Note: the PDK is modified. The flow below ran on IHP SG13G2 with a modified .lib file, in which the cells' delays, pin capacitances and power were randomly rescaled. The results are therefore not those of the original IHP SG13G2. The other PDK files (.lef, .gds, wire RC) are unchanged.

File: config.mk
export PLATFORM = ihp-sg13g2
export DESIGN_NAME = addr_delay_line
export DESIGN_NICKNAME = d
export VERILOG_FILES = /design/src/rtl/afg_pipe_pkg.sv /design/src/rtl/delay_stage.sv /design/src/rtl/addr_delay_line.sv
export SDC_FILE = /design/constraint.sdc
export NUM_CORES = 1
export LEC_CHECK = 0
export BUFFER_PORTS_ARGS = -buffer_cell sg13g2_buf_2
export CAP_MARGIN = 5
export CORE_MARGIN = 35
export CORE_UTILIZATION = 64
export DETAILED_ROUTE_END_ITERATION = 10
export LIB_FILES = /design/modified/sg13g2_stdcell_typ_1p20V_25C.lib
export MAX_ROUTING_LAYER = Metal4
export PLACE_DENSITY = 0.95
export REMOVE_ABC_BUFFERS = 1
export SYNTH_ARGS = -nofsm -noshare
export SYNTH_HDL_FRONTEND = slang
export SYNTH_SLANG_ARGS = --single-unit
File: constraint.sdc
create_clock -name i_clk -period 2.4 [get_ports i_clk]
set_input_delay 0.12 -clock i_clk [delete_from_list [all_inputs] [get_ports i_clk]]
set_output_delay 0.12 -clock i_clk [all_outputs]
set_load 0.01 [all_outputs]
File: src/rtl/afg_pipe_pkg.sv
// rtl/afg_pipe_pkg.sv - shared constants and helpers for the waveform address pipeline
package afg_pipe_pkg;

    localparam int ADDR_W       = 14;
    localparam int ADDR_DLY_MAX = 8;

    // Smallest r such that 2**r >= n; sizes the delay-select field.
    function automatic int clog2(input int n);
        int r;
        r = 0;
        while ((1 << r) < n) begin
            r = r + 1;
        end
        return r;
    endfunction

endpackage

File: src/rtl/delay_stage.sv
// rtl/delay_stage.sv - one word+valid register stage of the address delay line
module delay_stage #(
    parameter int WIDTH = 14
) (
    input  logic             i_clk,
    input  logic             i_rst,
    input  logic             i_en,
    input  logic             i_clr_valid,
    input  logic [WIDTH-1:0] i_d,
    input  logic             i_valid,
    output logic [WIDTH-1:0] o_d,
    output logic             o_valid
);

    logic [WIDTH-1:0] r_d;
    logic             r_valid;

    // Data moves only when enabled; the valid-clear wins over both shift and hold.
    always_ff @(posedge i_clk or posedge i_rst) begin
        if (i_rst) begin
            r_d     <= '0;
            r_valid <= 1'b0;
        end else begin
            if (i_en) begin
                r_d <= i_d;
            end
            if (i_clr_valid) begin
                r_valid <= 1'b0;
            end else if (i_en) begin
                r_valid <= i_valid;
            end
        end
    end

    assign o_d     = r_d;
    assign o_valid = r_valid;

endmodule

File: src/rtl/addr_delay_line.sv
// rtl/addr_delay_line.sv - stallable, flushable delay line with run-time tap select
module addr_delay_line
    import afg_pipe_pkg::*;
#(
    parameter int WIDTH     = ADDR_W,
    parameter int MAX_DEPTH = ADDR_DLY_MAX,
    parameter int SEL_W     = clog2(MAX_DEPTH)
) (
    input  logic             i_clk,
    input  logic             i_rst,
    input  logic             i_en,
    input  logic             i_flush,
    input  logic [WIDTH-1:0] i_din,
    input  logic             i_din_valid,
    input  logic [SEL_W-1:0] i_delay_sel,
    output logic [WIDTH-1:0] o_dout,
    output logic             o_dout_valid,
    output logic             o_primed,
    output logic [SEL_W:0]   o_fill
);

    localparam logic [SEL_W:0]   MAX_FILL = (SEL_W + 1)'(MAX_DEPTH);
    localparam logic [SEL_W-1:0] LAST_TAP = SEL_W'(MAX_DEPTH - 1);
    localparam logic [SEL_W:0]   FILL_ONE = {{SEL_W{1'b0}}, 1'b1};

    logic [WIDTH-1:0] w_stage_d [MAX_DEPTH];
    logic             w_stage_v [MAX_DEPTH];
    logic [SEL_W-1:0] w_tap;
    logic [SEL_W:0]   w_tap_ext;
    logic [SEL_W:0]   r_fill;

    // Stage 0 takes the input word; every later stage takes its predecessor.
    for (genvar g = 0; g < MAX_DEPTH; g++) begin : g_stage
        if (g == 0) begin : g_head
            delay_stage #(.WIDTH(WIDTH)) u_stage (
                .i_clk       (i_clk),
                .i_rst       (i_rst),
                .i_en        (i_en),
                .i_clr_valid (i_flush),
                .i_d         (i_din),
                .i_valid     (i_din_valid),
                .o_d         (w_stage_d[g]),
                .o_valid     (w_stage_v[g])
            );
        end else begin : g_body
            delay_stage #(.WIDTH(WIDTH)) u_stage (
                .i_clk       (i_clk),
                .i_rst       (i_rst),
                .i_en        (i_en),
                .i_clr_valid (i_flush),
                .i_d         (w_stage_d[g-1]),
                .i_valid     (w_stage_v[g-1]),
                .o_d         (w_stage_d[g]),
                .o_valid     (w_stage_v[g])
            );
        end
    end

    // Selects beyond the last physical stage fall back to the deepest tap.
    assign w_tap     = ({1'b0, i_delay_sel} < MAX_FILL) ? i_delay_sel : LAST_TAP;
    assign w_tap_ext = {1'b0, w_tap};

    // Count enabled shifts since reset/flush; stops at the physical depth.
    always_ff @(posedge i_clk or posedge i_rst) begin
        if (i_rst) begin
            r_fill <= '0;
        end else if (i_flush) begin
            r_fill <= '0;
        end else if (i_en && (r_fill != MAX_FILL)) begin
            r_fill <= r_fill + FILL_ONE;
        end
    end

    // Outputs come only from stage registers, so Din never reaches them combinationally.
    assign o_dout       = w_stage_d[w_tap];
    assign o_dout_valid = w_stage_v[w_tap];
    assign o_primed     = (r_fill > w_tap_ext);
    assign o_fill       = r_fill;

endmodule

File: ihp-sg13g2_excerpts/config.mk
# Excerpt of ihp-sg13g2/config.mk
# A value set with ?= is a default, which the design's own settings replace.
export DONT_USE_CELLS += \
sg13g2_lgcp_1 \
sg13g2_sighold \
sg13g2_slgcp_1 \
sg13g2_dfrbp_2
export IO_PLACER_V ?= Metal2
export IO_PLACER_H ?= Metal3
export MIN_ROUTING_LAYER    ?= Metal2
export MAX_ROUTING_LAYER    ?= Metal5
File: ihp-sg13g2_excerpts/tech.lef
# Excerpt of ihp-sg13g2/lef/sg13g2_tech.lef
LAYER Metal2
  TYPE ROUTING ;
  DIRECTION VERTICAL ;
  PITCH 0.48 ;
  WIDTH 0.20 ;
END Metal2
LAYER Metal3
  TYPE ROUTING ;
  DIRECTION HORIZONTAL ;
  PITCH 0.42 ;
  WIDTH 0.20 ;
END Metal3
LAYER Metal4
  TYPE ROUTING ;
  DIRECTION VERTICAL ;
  PITCH 0.48 ;
  WIDTH 0.20 ;
END Metal4
LAYER Metal5
  TYPE ROUTING ;
  DIRECTION HORIZONTAL ;
  PITCH 0.42 ;
  WIDTH 0.20 ;
END Metal5
# Excerpt of ihp-sg13g2/lef/sg13g2_stdcell.lef
SITE CoreSite
  CLASS CORE ;
  SIZE 0.48 BY 3.78 ;
END CoreSite
File: ihp-sg13g2_excerpts/setRC.tcl
# Excerpt of ihp-sg13g2/setRC.tcl
# kohm/um and pF/um, for estimates until the routed wires are extracted.
set_layer_rc -layer Metal2 -resistance 2.53519E-03 -capacitance 1.69121E-04
set_layer_rc -layer Metal3 -resistance 1.54329E-03 -capacitance 1.82832E-04
set_layer_rc -layer Metal4 -resistance 6.31424E-04 -capacitance 1.66454E-04
set_layer_rc -layer Metal5 -resistance 6.84051E-04 -capacitance 8.57431E-05
set_wire_rc -signal -resistance 2.07259E-03 -capacitance 1.73072E-04
set_wire_rc -clock -resistance 2.48603E-03 -capacitance 1.44812E-04
File: ihp-sg13g2_excerpts/modified/cells.lib
/* modified .lib: these are not the original PDK's values */
/* An excerpt, not the whole library; the values are the modified ones that the flow read. It holds,
   for a selection of cell families, the type with the most total area after synthesis (run 1). Some
   cells of the worst setup path after layout (run 1) are included. Delay tables are given for some
   arcs of that path, cut to the rows and columns near its slews and loads. Of an arc's conditions,
   only those that set its delay on the path are kept. The other tables are samples, cut to their
   first index points. Everything else is left out. */
/* /design/modified/sg13g2_stdcell_typ_1p20V_25C.lib (modified) */
library (sg13g2_stdcell_typ_1p20V_25C) {
  delay_model : table_lookup;
  capacitive_load_unit (1,pf);
  leakage_power_unit : "1pW";
  time_unit : "1ns";
  voltage_unit : "1V";
  input_threshold_pct_fall : 50;
  input_threshold_pct_rise : 50;
  nom_voltage : 1.2;
  output_threshold_pct_fall : 50;
  output_threshold_pct_rise : 50;
  slew_lower_threshold_pct_fall : 20;
  slew_lower_threshold_pct_rise : 20;
  slew_upper_threshold_pct_fall : 80;
  slew_upper_threshold_pct_rise : 80;
  power_lut_template (POWER_7x7ds1) {
    variable_1 : input_transition_time;
    variable_2 : total_output_net_capacitance;
  }
  lu_table_template (TIMING_DELAY_7x7ds1) {
    variable_1 : input_net_transition;
    variable_2 : total_output_net_capacitance;
  }
  power_lut_template (passive_POWER_7x1ds1) {
    variable_1 : input_transition_time;
  }
  cell (sg13g2_a21oi_1) {
    area : 9.072;
    cell_leakage_power : 184.308;
    pin (Y) {
      direction : "output";
      function : "!((A1*A2)+B1)";
      timing () {
        related_pin : "A1";
        timing_sense : negative_unate;
        timing_type : combinational;
        cell_rise (TIMING_DELAY_7x7ds1) {
          index_1 ("0.0186, 0.0966");
          index_2 ("0.001, 0.0234, 0.039");
          values ( \
            "0.03659, 0.139388, 0.209614", \
            "0.0566653, 0.164706, 0.235263" \
          );
        }
      }
    }
    pin (A1) {
      direction : "input";
      capacitance : 0.00295364;
    }
    pin (A2) {
      direction : "input";
      capacitance : 0.0029885;
    }
    pin (B1) {
      direction : "input";
      capacitance : 0.00282072;
    }
  }
  cell (sg13g2_buf_1) {
    area : 7.2576;
    pin (X) {
      direction : "output";
      function : "A";
      timing () {
        related_pin : "A";
        timing_sense : positive_unate;
        timing_type : combinational;
        cell_rise (TIMING_DELAY_7x7ds1) {
          index_1 ("0.0186, 0.0966, 0.174, 0.3294");
          index_2 ("0.0234, 0.039, 0.0648, 0.108");
          values ( \
            "0.0807205, 0.111224, 0.161573, 0.245678", \
            "0.10446, 0.135012, 0.185283, 0.269517", \
            "0.119545, 0.15004, 0.200395, 0.284516", \
            "0.141893, 0.17233, 0.222458, 0.30648" \
          );
        }
      }
    }
    pin (A) {
      direction : "input";
      capacitance : 0.00208232;
    }
  }
  cell (sg13g2_buf_16) {
    area : 45.36;
    cell_leakage_power : 3089.42;
    pin (X) {
      direction : "output";
      function : "A";
      internal_power () {
        related_pin : "A";
        rise_power (POWER_7x7ds1) {
          index_1 ("0.0186, 0.0966");
          index_2 ("0.001, 0.3744");
          values ( \
            "0.116464, 0.129605", \
            "0.114632, 0.123753" \
          );
        }
      }
    }
    pin (A) {
      direction : "input";
      capacitance : 0.0156859;
    }
  }
  cell (sg13g2_buf_2) {
    area : 9.072;
    pin (X) {
      direction : "output";
      function : "A";
      timing () {
        related_pin : "A";
        timing_sense : positive_unate;
        timing_type : combinational;
        cell_rise (TIMING_DELAY_7x7ds1) {
          index_1 ("0.0186, 0.0966");
          index_2 ("0.001, 0.0468, 0.078");
          values ( \
            "0.0392478, 0.0883414, 0.118977", \
            "0.0654559, 0.115306, 0.145908" \
          );
        }
        cell_fall (TIMING_DELAY_7x7ds1) {
          index_1 ("0.0186, 0.0966");
          index_2 ("0.001, 0.0468");
          values ( \
            "0.0427334, 0.0857976", \
            "0.0681301, 0.112104" \
          );
        }
      }
    }
    pin (A) {
      direction : "input";
      capacitance : 0.00240972;
    }
  }
  cell (sg13g2_dfrbpq_1) {
    area : 48.9888;
    cell_leakage_power : 903.613;
    pin (Q) {
      direction : "output";
      function : "IQ";
      timing () {
        related_pin : "CLK";
        timing_sense : non_unate;
        timing_type : rising_edge;
        cell_rise (TIMING_DELAY_7x7ds1) {
          index_1 ("0.0186, 0.0966, 0.174");
          index_2 ("0.001, 0.0234");
          values ( \
            "0.101603, 0.144011", \
            "0.126024, 0.168806", \
            "0.142709, 0.185413" \
          );
        }
      }
    }
    pin (CLK) {
      direction : "input";
      capacitance : 0.00276968;
      internal_power () {
        rise_power (passive_POWER_7x1ds1) {
          index_1 ("0.0186, 0.0966");
          values ( \
            "0.012041, 0.0116199" \
          );
        }
      }
    }
    pin (D) {
      direction : "input";
      capacitance : 0.00141962;
    }
    pin (RESET_B) {
      direction : "input";
      capacitance : 0.00508666;
    }
    ff (IQ,IQN) {
      clear : "RESET_B'";
      clocked_on : "CLK";
      next_state : "D";
    }
  }
  cell (sg13g2_inv_1) {
    area : 5.4432;
    cell_leakage_power : 98.285;
    pin (Y) {
      direction : "output";
      function : "!(A)";
      timing () {
        related_pin : "A";
        timing_sense : negative_unate;
        timing_type : combinational;
        cell_rise (TIMING_DELAY_7x7ds1) {
          index_1 ("0.0186, 0.0966, 0.174");
          index_2 ("0.001, 0.0234, 0.039");
          values ( \
            "0.0117219, 0.0483912, 0.0730381", \
            "0.022705, 0.072606, 0.0982349", \
            "0.0281918, 0.0917871, 0.120405" \
          );
        }
      }
    }
    pin (A) {
      direction : "input";
      capacitance : 0.00283878;
    }
  }
  cell (sg13g2_mux2_1) {
    area : 18.144;
    cell_leakage_power : 411.386;
    pin (X) {
      direction : "output";
      function : "(!S*A0)+(S*A1)";
      timing () {
        related_pin : "A0";
        timing_sense : positive_unate;
        timing_type : combinational;
        cell_fall (TIMING_DELAY_7x7ds1) {
          index_1 ("0.0186, 0.0966, 0.174");
          index_2 ("0.001, 0.0234, 0.039");
          values ( \
            "0.0903824, 0.159603, 0.194456", \
            "0.119768, 0.190003, 0.22503", \
            "0.142031, 0.214374, 0.249678" \
          );
        }
      }
      internal_power () {
        related_pin : "S";
        rise_power (POWER_7x7ds1) {
          index_1 ("0.0186, 0.0966");
          index_2 ("0.001, 0.0234");
          values ( \
            "0.0110737, 0.011538", \
            "0.0109622, 0.011403" \
          );
        }
      }
    }
    pin (A0) {
      direction : "input";
      capacitance : 0.00208541;
    }
    pin (A1) {
      direction : "input";
      capacitance : 0.00216346;
    }
    pin (S) {
      direction : "input";
      capacitance : 0.00378773;
    }
  }
  cell (sg13g2_mux4_1) {
    area : 38.1024;
    pin (X) {
      direction : "output";
      function : "(A0*(!S0*!S1))+(A1*(S0*!S1))+(A2*(!S0*S1))+(A3*(S0*S1))";
      timing () {
        related_pin : "S0";
        timing_sense : negative_unate;
        timing_type : combinational;
        when : "(A2 * !A3 * S1)";
        cell_fall (TIMING_DELAY_7x7ds1) {
          index_1 ("0.174, 0.3294, 0.6408");
          index_2 ("0.001, 0.0234, 0.039");
          values ( \
            "0.241507, 0.316572, 0.353675", \
            "0.276069, 0.350956, 0.387909", \
            "0.327703, 0.40284, 0.43967" \
          );
        }
      }
    }
    pin (A0) {
      direction : "input";
      capacitance : 0.0020868;
    }
    pin (A1) {
      direction : "input";
      capacitance : 0.00206981;
    }
    pin (A2) {
      direction : "input";
      capacitance : 0.00208579;
    }
    pin (A3) {
      direction : "input";
      capacitance : 0.00213211;
    }
    pin (S0) {
      direction : "input";
      capacitance : 0.00618659;
    }
    pin (S1) {
      direction : "input";
      capacitance : 0.00376354;
    }
  }
  cell (sg13g2_nand2b_1) {
    area : 9.072;
    cell_leakage_power : 216.078;
    pin (Y) {
      direction : "output";
      function : "!(!A_N*B)";
      timing () {
        related_pin : "A_N";
        timing_sense : positive_unate;
        timing_type : combinational;
        cell_rise (TIMING_DELAY_7x7ds1) {
          index_1 ("0.0186, 0.0966");
          index_2 ("0.001, 0.0234");
          values ( \
            "0.0395883, 0.0893479", \
            "0.0649352, 0.115129" \
          );
        }
      }
    }
    pin (A_N) {
      direction : "input";
      capacitance : 0.00190585;
    }
    pin (B) {
      direction : "input";
      capacitance : 0.00257156;
    }
  }
  cell (sg13g2_nor2_1) {
    area : 7.2576;
    cell_leakage_power : 111.947;
    pin (Y) {
      direction : "output";
      function : "!(A+B)";
      timing () {
        related_pin : "A";
        timing_sense : negative_unate;
        timing_type : combinational;
        cell_rise (TIMING_DELAY_7x7ds1) {
          index_1 ("0.0186, 0.0966, 0.174");
          index_2 ("0.001, 0.0234");
          values ( \
            "0.0373336, 0.153896", \
            "0.0583934, 0.181596", \
            "0.0698365, 0.205764" \
          );
        }
      }
    }
    pin (A) {
      direction : "input";
      capacitance : 0.00258458;
    }
    pin (B) {
      direction : "input";
      capacitance : 0.0024812;
    }
  }
  cell (sg13g2_o21ai_1) {
    area : 9.072;
    cell_leakage_power : 144.37;
    pin (Y) {
      direction : "output";
      function : "!((A1+A2)*B1)";
      timing () {
        related_pin : "A1";
        timing_sense : negative_unate;
        timing_type : combinational;
        cell_rise (TIMING_DELAY_7x7ds1) {
          index_1 ("0.0186, 0.0966");
          index_2 ("0.001, 0.0234");
          values ( \
            "0.05481, 0.183374", \
            "0.0781856, 0.209946" \
          );
        }
      }
    }
    pin (A1) {
      direction : "input";
      capacitance : 0.00252866;
    }
    pin (A2) {
      direction : "input";
      capacitance : 0.00250545;
    }
    pin (B1) {
      direction : "input";
      capacitance : 0.00240722;
    }
  }
  cell (sg13g2_or2_1) {
    area : 9.072;
    cell_leakage_power : 265.407;
    pin (X) {
      direction : "output";
      function : "(A+B)";
      timing () {
        related_pin : "A";
        timing_sense : positive_unate;
        timing_type : combinational;
        cell_rise (TIMING_DELAY_7x7ds1) {
          index_1 ("0.0186, 0.0966, 0.174");
          index_2 ("0.001, 0.0234");
          values ( \
            "0.0569304, 0.123564", \
            "0.0944657, 0.161628", \
            "0.118672, 0.186713" \
          );
        }
      }
    }
    pin (A) {
      direction : "input";
      capacitance : 0.00195031;
    }
    pin (B) {
      direction : "input";
      capacitance : 0.00181472;
    }
  }
  cell (sg13g2_xor2_1) {
    area : 14.5152;
    cell_leakage_power : 260.592;
    pin (X) {
      direction : "output";
      function : "(A^B)";
      timing () {
        related_pin : "A";
        timing_sense : non_unate;
        timing_type : combinational;
        cell_rise (TIMING_DELAY_7x7ds1) {
          index_1 ("0.0186, 0.0966");
          index_2 ("0.001, 0.0234");
          values ( \
            "0.0411083, 0.133467", \
            "0.0611377, 0.156637" \
          );
        }
      }
    }
    pin (A) {
      direction : "input";
      capacitance : 0.00430895;
    }
    pin (B) {
      direction : "input";
      capacitance : 0.00385171;
    }
  }
}
# results with the modified .lib
**Word-level counts from Yosys, hierarchy flattened**

Index checks and enable logic that the tools add are counted.

- Bits in registers: 124
- Logic and storage cells: 49

- Add/subtract/negate cells: 1
- Order comparisons: 2
- Eq/ne operators: 1
- Multiplexer cells: 24
- Bitwise gates (word level): 1
- Reduce and logical (&&, ||, !) cells: 3

Operators by type and width:

| cell | number |
|---|---|
| 14-bit binary-select mux with 3-bit select | 1 |
| 14-bit two-way mux | 2 |
| 1-bit two-way mux | 18 |
| 4-bit two-way mux | 2 |
| 4-bit by 1-bit adder with 4-bit output (second input constant) | 1 |
| 4-bit greater-or-equal comparator (second input constant) | 1 |
| 4-bit by 3-bit > comparator with 1-bit output | 1 |
| 4-bit inequality test (second input constant) | 1 |
| 3-bit NOT with 4-bit output | 1 |
| 2-bit nonzero test | 2 |
| 1-bit binary-select mux with 3-bit select | 1 |
| 1-bit logical AND | 1 |

**Longest topological paths before layout**

Gate-level depths: netlist (run 1).

- Word-level depth: 4
- Mapped depth: 5
- Gate-level depth less buffers: 3

**Cells and area by module**

From an unflattened synthesis (run 1), not the netlist that was laid out.

- Cells, all modules: 362
- Area total of the unflattened synthesis: 11033.4 um^2

By module, submodules not included:

| module | instances | cells an instance | area an instance (um^2) | sequential area each (um^2) |
|---|---|---|---|---|
| delay_stage | 8 | 35 | 1121.3 | 734.8 |
| addr_delay_line | 1 | 82 | 2063.0 | 196.0 |

**Worst setup path after synthesis (run 1)**

OpenSTA, ideal clock, no wires.

- Path type: input -> output
- Start: in i_delay_sel[1]
- End: out o_dout[10]
- Arrival: 519 ps
- Path slack: 1761 ps
- Cell stages on the path: 4
- Path buffers: 2
- Path through: buf_16 > buf_16 > mux4_1 > mux2_1

- Longest elaborated chain between the ends: 4

RTL lines:

| what | line | RTL |
|---|---|---|
| start: declaration | addr_delay_line.sv:15 | `input logic [SEL_W-1:0] i_delay_sel,` |
| 3-bit NOT with 4-bit output (implied by the code) | addr_delay_line.sv:75 | `assign o_dout = w_stage_d[w_tap];` |
| 14-bit binary-select mux with 3-bit select | addr_delay_line.sv:75 |  |
| 14-bit two-way mux (implied by the code) (2 in a row) | addr_delay_line.sv:75 |  |
| end: declaration | addr_delay_line.sv:16 | `output logic [WIDTH-1:0] o_dout,` |

No other way between the ends. The select of a mux whose other input is x is not followed.

**Final worst setup path (run 1)**

- Start: in i_delay_sel[0]
- End: out o_dout[10]

The elaborated chain is that of the path after synthesis.

**Cells and area after synthesis (run 1), for the excerpt's cell types**

Cells by type:

| cell | number | area of all instances (um^2) |
|---|---|---|
| dfrbpq_1 | 124 | 6074.6 |
| mux2_1 | 127 | 2304.3 |
| mux4_1 | 30 | 1143.1 |
| buf_16 | 6 | 272.2 |
| nand2b_1 | 12 | 108.9 |
| buf_2 | 11 | 99.8 |
| a21oi_1 | 9 | 81.6 |
| xor2_1 | 3 | 43.5 |
| nor2_1 | 5 | 36.3 |
| o21ai_1 | 1 | 9.1 |
| or2_1 | 1 | 9.1 |
| buf_1 | 1 | 7.3 |
| inv_1 | 1 | 5.4 |
| other types (7) | 23 | 252.2 |
| all cells | 354 | 10447.3 |

**Worst setup path after layout (run 1), arc by arc**

Extracted parasitics: loads include the wires, and delays are computed at the effective capacitance, not at the whole load.

- Path type: input -> output
- Input arrival: 0.1200 ns

Arcs:

| cell | arc | edge in and out | input wire delay (ns) | input transition (ns) | load (pF) | cell delay (ns) | output arrival (ns) |
|---|---|---|---|---|---|---|---|
| buf_2 | A -> X | rise -> rise | 0.0001 | 0.0001 | 0.0368 | 0.0709 | 0.1910 |
| buf_1 | A -> X | rise -> rise | 0.0005 | 0.0585 | 0.0759 | 0.1928 | 0.3843 |
| buf_1 | A -> X | rise -> rise | 0.0036 | 0.2181 | 0.0623 | 0.2009 | 0.5888 |
| mux4_1 | S0 -> X | rise -> fall | 0.0007 | 0.1807 | 0.0066 | 0.2619 | 0.8514 |
| mux2_1 | A0 -> X | fall -> fall | 0.0001 | 0.0462 | 0.0093 | 0.1265 | 0.9780 |
| buf_2 | A -> X | fall -> fall | 0.0002 | 0.0483 | 0.0131 | 0.0638 | 1.0420 |

- Arrival: 1.0422 ns
- Data required time: 2.2800 ns
- Path slack: 1.2378 ns

# results with the modified .lib
==> summary.md, run 1 <==
| Metric | Value |
|---|---|
| Final Hold Fails | `0` |
| Max-fanout violation count | `1` |
| Clk buf depth | `3` |
| CP cell instances | `buf_2, buf_1, buf_1, mux4_1, mux2_1, buf_2` |
| P&R area growth vs syn | `13.1%` |
| CTS tree | `built` |
| Crit Path Max Fanout | `8` |
| Outcome | `finished, violations left` |
| Die width | `198 um` |
| Worst ir drop on vdd | `~6100 uV` |
| WL Metal4 | `336 um` |
| RD Place Congestion | `0.616` |
| Most frequent cells in the layout | `mux2_1, dfrbpq_1, buf_1, buf_2, buf_4` |
| Syn Std Cell Area | `10400 um^2` |
| Drt wl/cell | `about 34 um` |
| Unrepaired setup endpoints after global routing | `false` |
| Pleak | `538 nW` |
| Vias in the first global route | `3695` |
| Tap Cells | `0` |
| Setup TNS | `0 ps` |
| Actual slew at the worst max-slew pin | `218 ps` |
| DPL Wire Length | `11100 um` |
| GRT Residual Overflow | `0` |
| Yosys warnings | `1` |
| Post-CTS setup buffers | `0` |
| Commonest non-fill, non-tap cell in the layout | `mux2_1` |
| Largest net degree at the start of global routing | `17` |
| Final wirelength | `between 15000 and 20000 um` |
| Post-Syn Instances | `354` |
| Worst endpoint required time | `2280 ps` |
| Global-route wire length before repair | `26600 um` |
| Max Slew Vio Count | `0` |
| Share of layout cells above drive strength 1 | `0.184` |
| DIE HEIGHT | `198 um` |
| Arrival time at the worst endpoint | `1040 ps` |
| Placement Rows | `33` |
| DIE AREA | `approximately 40000 um^2` |
| Initial Util | `0.656` |
| Post-layout util | `0.742` |
| Syn Area/Cell | `29.5 um^2` |
| CP Launch Type | `input pin` |
| Total track usage | `0.0804` |
| Seq cells post-synth | `124` |
| CP peak stage delay | `between 200 and 300 ps` |
| Distinct cells, synth | `20` |
| Tot Pwr | `between 6 and 7 mW` |
| PnR worst setup slack | `1240 ps` |
| CTS Buf Count | `49` |
| Layout Skew | `11.8 ps` |
| Antenna cells | `0` |
| Root Buffer Master | `buf_4` |
| Sequential area share after synthesis | `0.581` |
| Max Cap Violations | `0` |
| Metal3 wire len | `7040 um` |
| # IOs | `42` |
| Hold WS | `roughly 14 ps` |
| Failing checks | `max-fanout violations` |
| IO buf count | `41` |
| Final net count | `508` |
| Initial antenna violation count | `0` |
| Clk Latency, worst-skew pair | `between 200 and 300 ps` |
| Pre-Repair DR Iteration Count | `4` |
| H-Tree Depth | `5` |
| Fmax | `860 MHz` |
| Crit path max-delay cell type | `mux4_1` |
| Metal2 WL | `9440 um` |
| Period utilisation layout | `0.484` |
| Final setup violation count | `0` |
| Cell Pwr Density | `between 500 and 600 nW/um^2` |
| Tmin final | `1160 ps` |
| Core Region | `about 16000 um^2` |
| Setup CP Type | `input pin to primary output` |
| Clock sink count | `124` |
| CTS clk-pin slew, worst paths | `20 ps` |
| Setup crit end kind | `primary output` |
| Worst relative slew slack | `0.913` |
| Vias per inst | `6.92` |
| DR vias | `between 3000 and 4000` |
| Worst min path class | `input pin to flop` |
| Post-route DRC | `0` |
| Post-route ant nets | `0` |
| Initial DRC Count | `178` |
| Setup WS pre-CTS | `1280 ps` |
-- cells by family after synthesis --
kind of cell	after synthesis	synth area share
muxes	157	0.330
and+or+nand+nor	32	0.0255
AOI/OAI and AO/OA	11	0.0101
buffers and inverters	27	0.0488
DFF	124	0.581
xor gates and xnor gates	3	0.00417
-- layer usage --
| metal | share of wire | up-vias | global-route usage |
|---|---|---|---|
| Metal4 | 0.020 | 0 | 0 |
| Metal2 | 0.56 | 1631 | 0.153 |
| Metal1 | - | 1704 | - |
| Metal5 | 0 | - | - |
| Metal3 | 0.42 | 44 | 0.0865 |
-- registers in the layout, summed over array words and instances, names as in the netlist --
register and count:
g_stage.g_head.u_stage.o_valid 1, g_stage.g_head.u_stage.o_d 14, g_stage.g_body.u_stage.o_valid 7, g_stage.g_body.u_stage.o_d 98
o_fill 4
-- cell usage after synthesis, drive strengths merged --
cell type  instances  area [um^2]
a21oi              9         81.6
a221oi             1         14.5
buf               26          504
dfrbpq           124         6070
inv                1         5.44
mux2             127         2300
mux4              30         1140
nand2              9         65.3
nand2b            12          109
nand3              1         9.07
nand4              1         10.9
nor2               5         36.3
nor2b              3         27.2
o21ai              1         9.07
or2                1         9.07
xor2               3         43.5
-- through the flow --
stage	instance area (um^2)	std cells
after floorplan	9940	328
after global placement	10700	419
after detailed placement	10700	419
after CTS	11800	487
after global routing	11800	488
final	11800	488
-- layout make-up --
cell class	instances	area, um^2
Inverter	1	5.44
Fill cell	555	4110
Clock inverter	4	21.8
Sequential cell	124	6070
Multi-Input combinational cell	203	3860
Timing Repair Buffer	107	996
Clock buffer	49	856
-- power breakdown --
part	internal (mW)	switching (mW)	total [mW]
clock	1.57	0.585	2.16
combinational	0.623	0.234	0.857
sequential	3.73	0.218	3.95
-- timing repair --
item | in CTS | in global routing
hold buffers | 15 | 1
gates resized for setup | 0 | 0
endpoints found under the hold margin | 18 | 1
-- worst max-delay path: cells and delay by family --
family | cells | cell delay, ps
buffers and inverters | 4 | 520
multiplexers | 2 | 390
-- path summary, 6_finish.rpt --
path,from,end,slack [ps],cells past startpoint
worst max-delay path,i_delay_sel[0],o_dout[10],1240,6
max in group asynchronous,i_rst,g_stage[2].g_body.u_stage.o_d[13],1700,6
worst max register to register,o_fill[0],o_fill[3],1940,3
min in group asynchronous,i_rst,g_stage[6].g_body.u_stage.o_d[1],130,3
worst min-delay path,i_din[13],g_stage[0].g_head.u_stage.o_d[13],10,2
worst min register to register,g_stage[1].g_body.u_stage.o_valid,g_stage[2].g_body.u_stage.o_valid,200,2
(Power assumes the default switching activity.)
==> run 2: changes to the inputs <==
--- a/config.mk
+++ b/config.mk
@@ -8,11 +8,11 @@
 export BUFFER_PORTS_ARGS = -buffer_cell sg13g2_buf_2
 export CAP_MARGIN = 5
 export CORE_MARGIN = 35
-export CORE_UTILIZATION = 64
+export CORE_UTILIZATION = 59
 export DETAILED_ROUTE_END_ITERATION = 10
 export LIB_FILES = /design/modified/sg13g2_stdcell_typ_1p20V_25C.lib
 export MAX_ROUTING_LAYER = Metal4
-export PLACE_DENSITY = 0.95
+export PLACE_DENSITY = 0.91
 export REMOVE_ABC_BUFFERS = 1
 export SYNTH_ARGS = -nofsm -noshare
 export SYNTH_HDL_FRONTEND = slang
==> constraint.sdc (replaced) <==
create_clock -name i_clk -period 1.1 [get_ports i_clk]
set_input_delay 0.055 -clock i_clk [delete_from_list [all_inputs] [get_ports i_clk]]
set_output_delay 0.055 -clock i_clk [all_outputs]
set_load 0.01 [all_outputs]
# results with the modified .lib
==> summary.md, run 2 (synthesis results as in run 1) <==
| Metric | Value |
|---|---|
| CP Launch Type | `flop` |
| Sequential share of power | `0.568` |
| Core Region | `17100 um^2` |
| Post-layout util | `0.698` |
| Hold WS | `roughly 21 ps` |
| Metal2 WL | `8800 um` |
| Setup TNS | `0 ps` |
| Failing checks | `max-fanout violations` |
| Max Slew Vio Count | `0` |
| Arrival time at the worst endpoint | `760 ps` |
| Total track usage | `0.0717` |
| H-Tree Depth | `5` |
| Layout Skew | `between 3 and 4 ps` |
| CTS tree | `built` |
| Final wirelength | `15900 um` |
| Max-fanout violation count | `1` |
| Period utilisation layout | `0.745` |
| End of the worst register-to-register path | `g_stage[0].g_head.u_stage.o_d[1]` |
| Non-Filler Instances | `between 400 and 500` |
| CTS Buf Count | `49` |
| DIE AREA | `41200 um^2` |
| Worst r2r path cells | `2` |
| Reg2Reg Setup Slack | `550 ps` |
| Initial antenna violation count | `0` |
| DPL Wire Length | `11500 um` |
| GRT Residual Overflow | `0` |
| Worst min path class | `input pin to flop` |
| # fillers | `~670` |
| Worst relative slew slack | `0.923` |
| Max Cap Violations | `0` |
| Reg-to-reg startpoint | `g_stage[0].g_head.u_stage.o_d[1]` |
| Count of hold-fix buffers inserted at cts | `18` |
| CTS clk-pin slew, worst paths | `30 ps` |
| Setup CP Type | `flop to primary output` |
| Sw Ratio | `0.142` |
| Final Hold Fails | `0` |
| DR vias | `3319` |
| Pleak | `roughly 600 nW` |
| Vias in the first global route | `3607` |
| Outcome | `finished, violations left` |
| Post-CTS sizing | `0` |
| Final setup violation count | `0` |
| Clk buf depth | `3` |
| Max reg flops | `98` |
| Fmax | `1220 MHz` |
| WL Metal4 | `211 um` |
| Post-route DRC | `0` |
| Global-route wire length before repair | `25200 um` |
| Root Buffer Master | `buf_4` |
| Setup crit end kind | `primary output` |
| Post-route cell area | `around 12000 um^2` |
| Vias per inst | `~6.7` |
| Hold path startpoint | `i_en` |
| Inst Count DP | `between 400 and 500` |
| Tot Pwr | `~15 mW` |
| Most frequent cells in the layout | `mux2_1, dfrbpq_1, buf_1, buf_2, buf_4` |
| # IOs | `42` |
| Hold-critical path depth | `4` |
| Actual slew at the worst max-slew pin | `slightly below 200 ps` |
| Antenna cells | `0` |
| Pre-Repair DR Iteration Count | `4` |
| Unrepaired setup endpoints after global routing | `false` |
| Clock share of power | `0.310` |
| Commonest non-fill, non-tap cell in the layout | `mux2_1` |
| PnR worst setup slack | `280 ps` |
| Final net count | `between 500 and 600` |
| Clock sink count | `124` |
| Sw power | `2.15 mW` |
| Tap Cells | `0` |
| Hold Path Sink | `g_stage[6].g_body.u_stage.o_valid` |
| Tmin final | `820 ps` |
| Worst ir drop on vdd | `slightly below 8000 uV` |
| Share of layout cells above drive strength 1 | `0.197` |
| Drt wl/cell | `~32 um` |
| Worst endpoint required time | `~1000 ps` |
| Placement Rows | `34` |
| Metal3 wire len | `a little under 7000 um` |
| IO buf count | `41` |
| DIE HEIGHT | `203 um` |
| Post-route ant nets | `0` |
| Area of placed instances | `10800 um^2` |
| Crit Path Max Fanout | `3` |
| RD Place Congestion | `0.625` |
| Clk Latency, worst-skew pair | `270 ps` |
| Die width | `203 um` |
| Post-CTS setup buffers | `0` |
| Internal power | `12.9 mW` |
| Largest net degree at the start of global routing | `17` |
| Setup WS pre-CTS | `between 200 and 300 ps` |
| Initial Util | `0.611` |
| Initial DRC Count | `150` |
| Cell Pwr Density | `1270 nW/um^2` |
| Comb pwr share | `0.123` |
| P&R area growth vs syn | `14.1%` |
## run 2: cell count changes in the layout (fill, tap and decap cells not counted)
| cell | previous run | this run |
|---|---|---|
| dlygate4sd3_1 | 16 | 18 |
| buf_2 | 41 | 49 |
## run 2: layout make-up
| cell class | count | area [um^2] | area share |
|---|---|---|---|
| clock buffer | 49 | 856 | 0.0718 |
| clock inverter | 4 | 21.8 | 0.00183 |
| inverter | 1 | 5.44 | 0.000457 |
| multi-input combinational | 203 | 3860 | 0.324 |
| sequential | 124 | 6070 | 0.510 |
| timing repair buffer | 117 | 1100 | 0.0924 |
## run 2: power groups by stage
stage	combinational, mW	clock, mW	sequential [mW]
3_5_place_dp	1.80	0	8.62
3_3_place_gp	1.76	0	8.55
2_1_floorplan	1.30	0	8.44
4_1_cts	1.88	4.70	8.58
6_report	1.85	4.67	8.57
5_1_grt	1.99	4.92	8.67
## run 2: worst max path at each step
| stage | start | endpoint | slack, ps | depth (start not counted) |
|---|---|---|---|---|
| after floorplan | i_rst | g_stage[0].g_head.u_stage.o_d[0] | -240 | 1 |
| after global placement | i_delay_sel[1] | o_dout[10] | 320 | 5 |
| after detailed placement | i_delay_sel[1] | o_dout[10] | 290 | 5 |
| after CTS | g_stage[3].g_body.u_stage.o_d[13] | o_dout[13] | 260 | 3 |
| after global routing | g_stage[2].g_body.u_stage.o_d[13] | o_dout[13] | 210 | 3 |
| final | g_stage[3].g_body.u_stage.o_d[13] | o_dout[13] | 280 | 3 |
## run 2: metal layers
metal / share of wire / global-route usage
Metal3: 0.43 / 0.0807
Metal5: 0 / -
Metal4: 0.013 / 0.000417
Metal2: 0.55 / 0.132
## run 2: critical path, stage by stage (launching register included)
cell	delay, ps
dfrbpq_1	120
mux4_1	190
mux2_1	120
buf_2	60
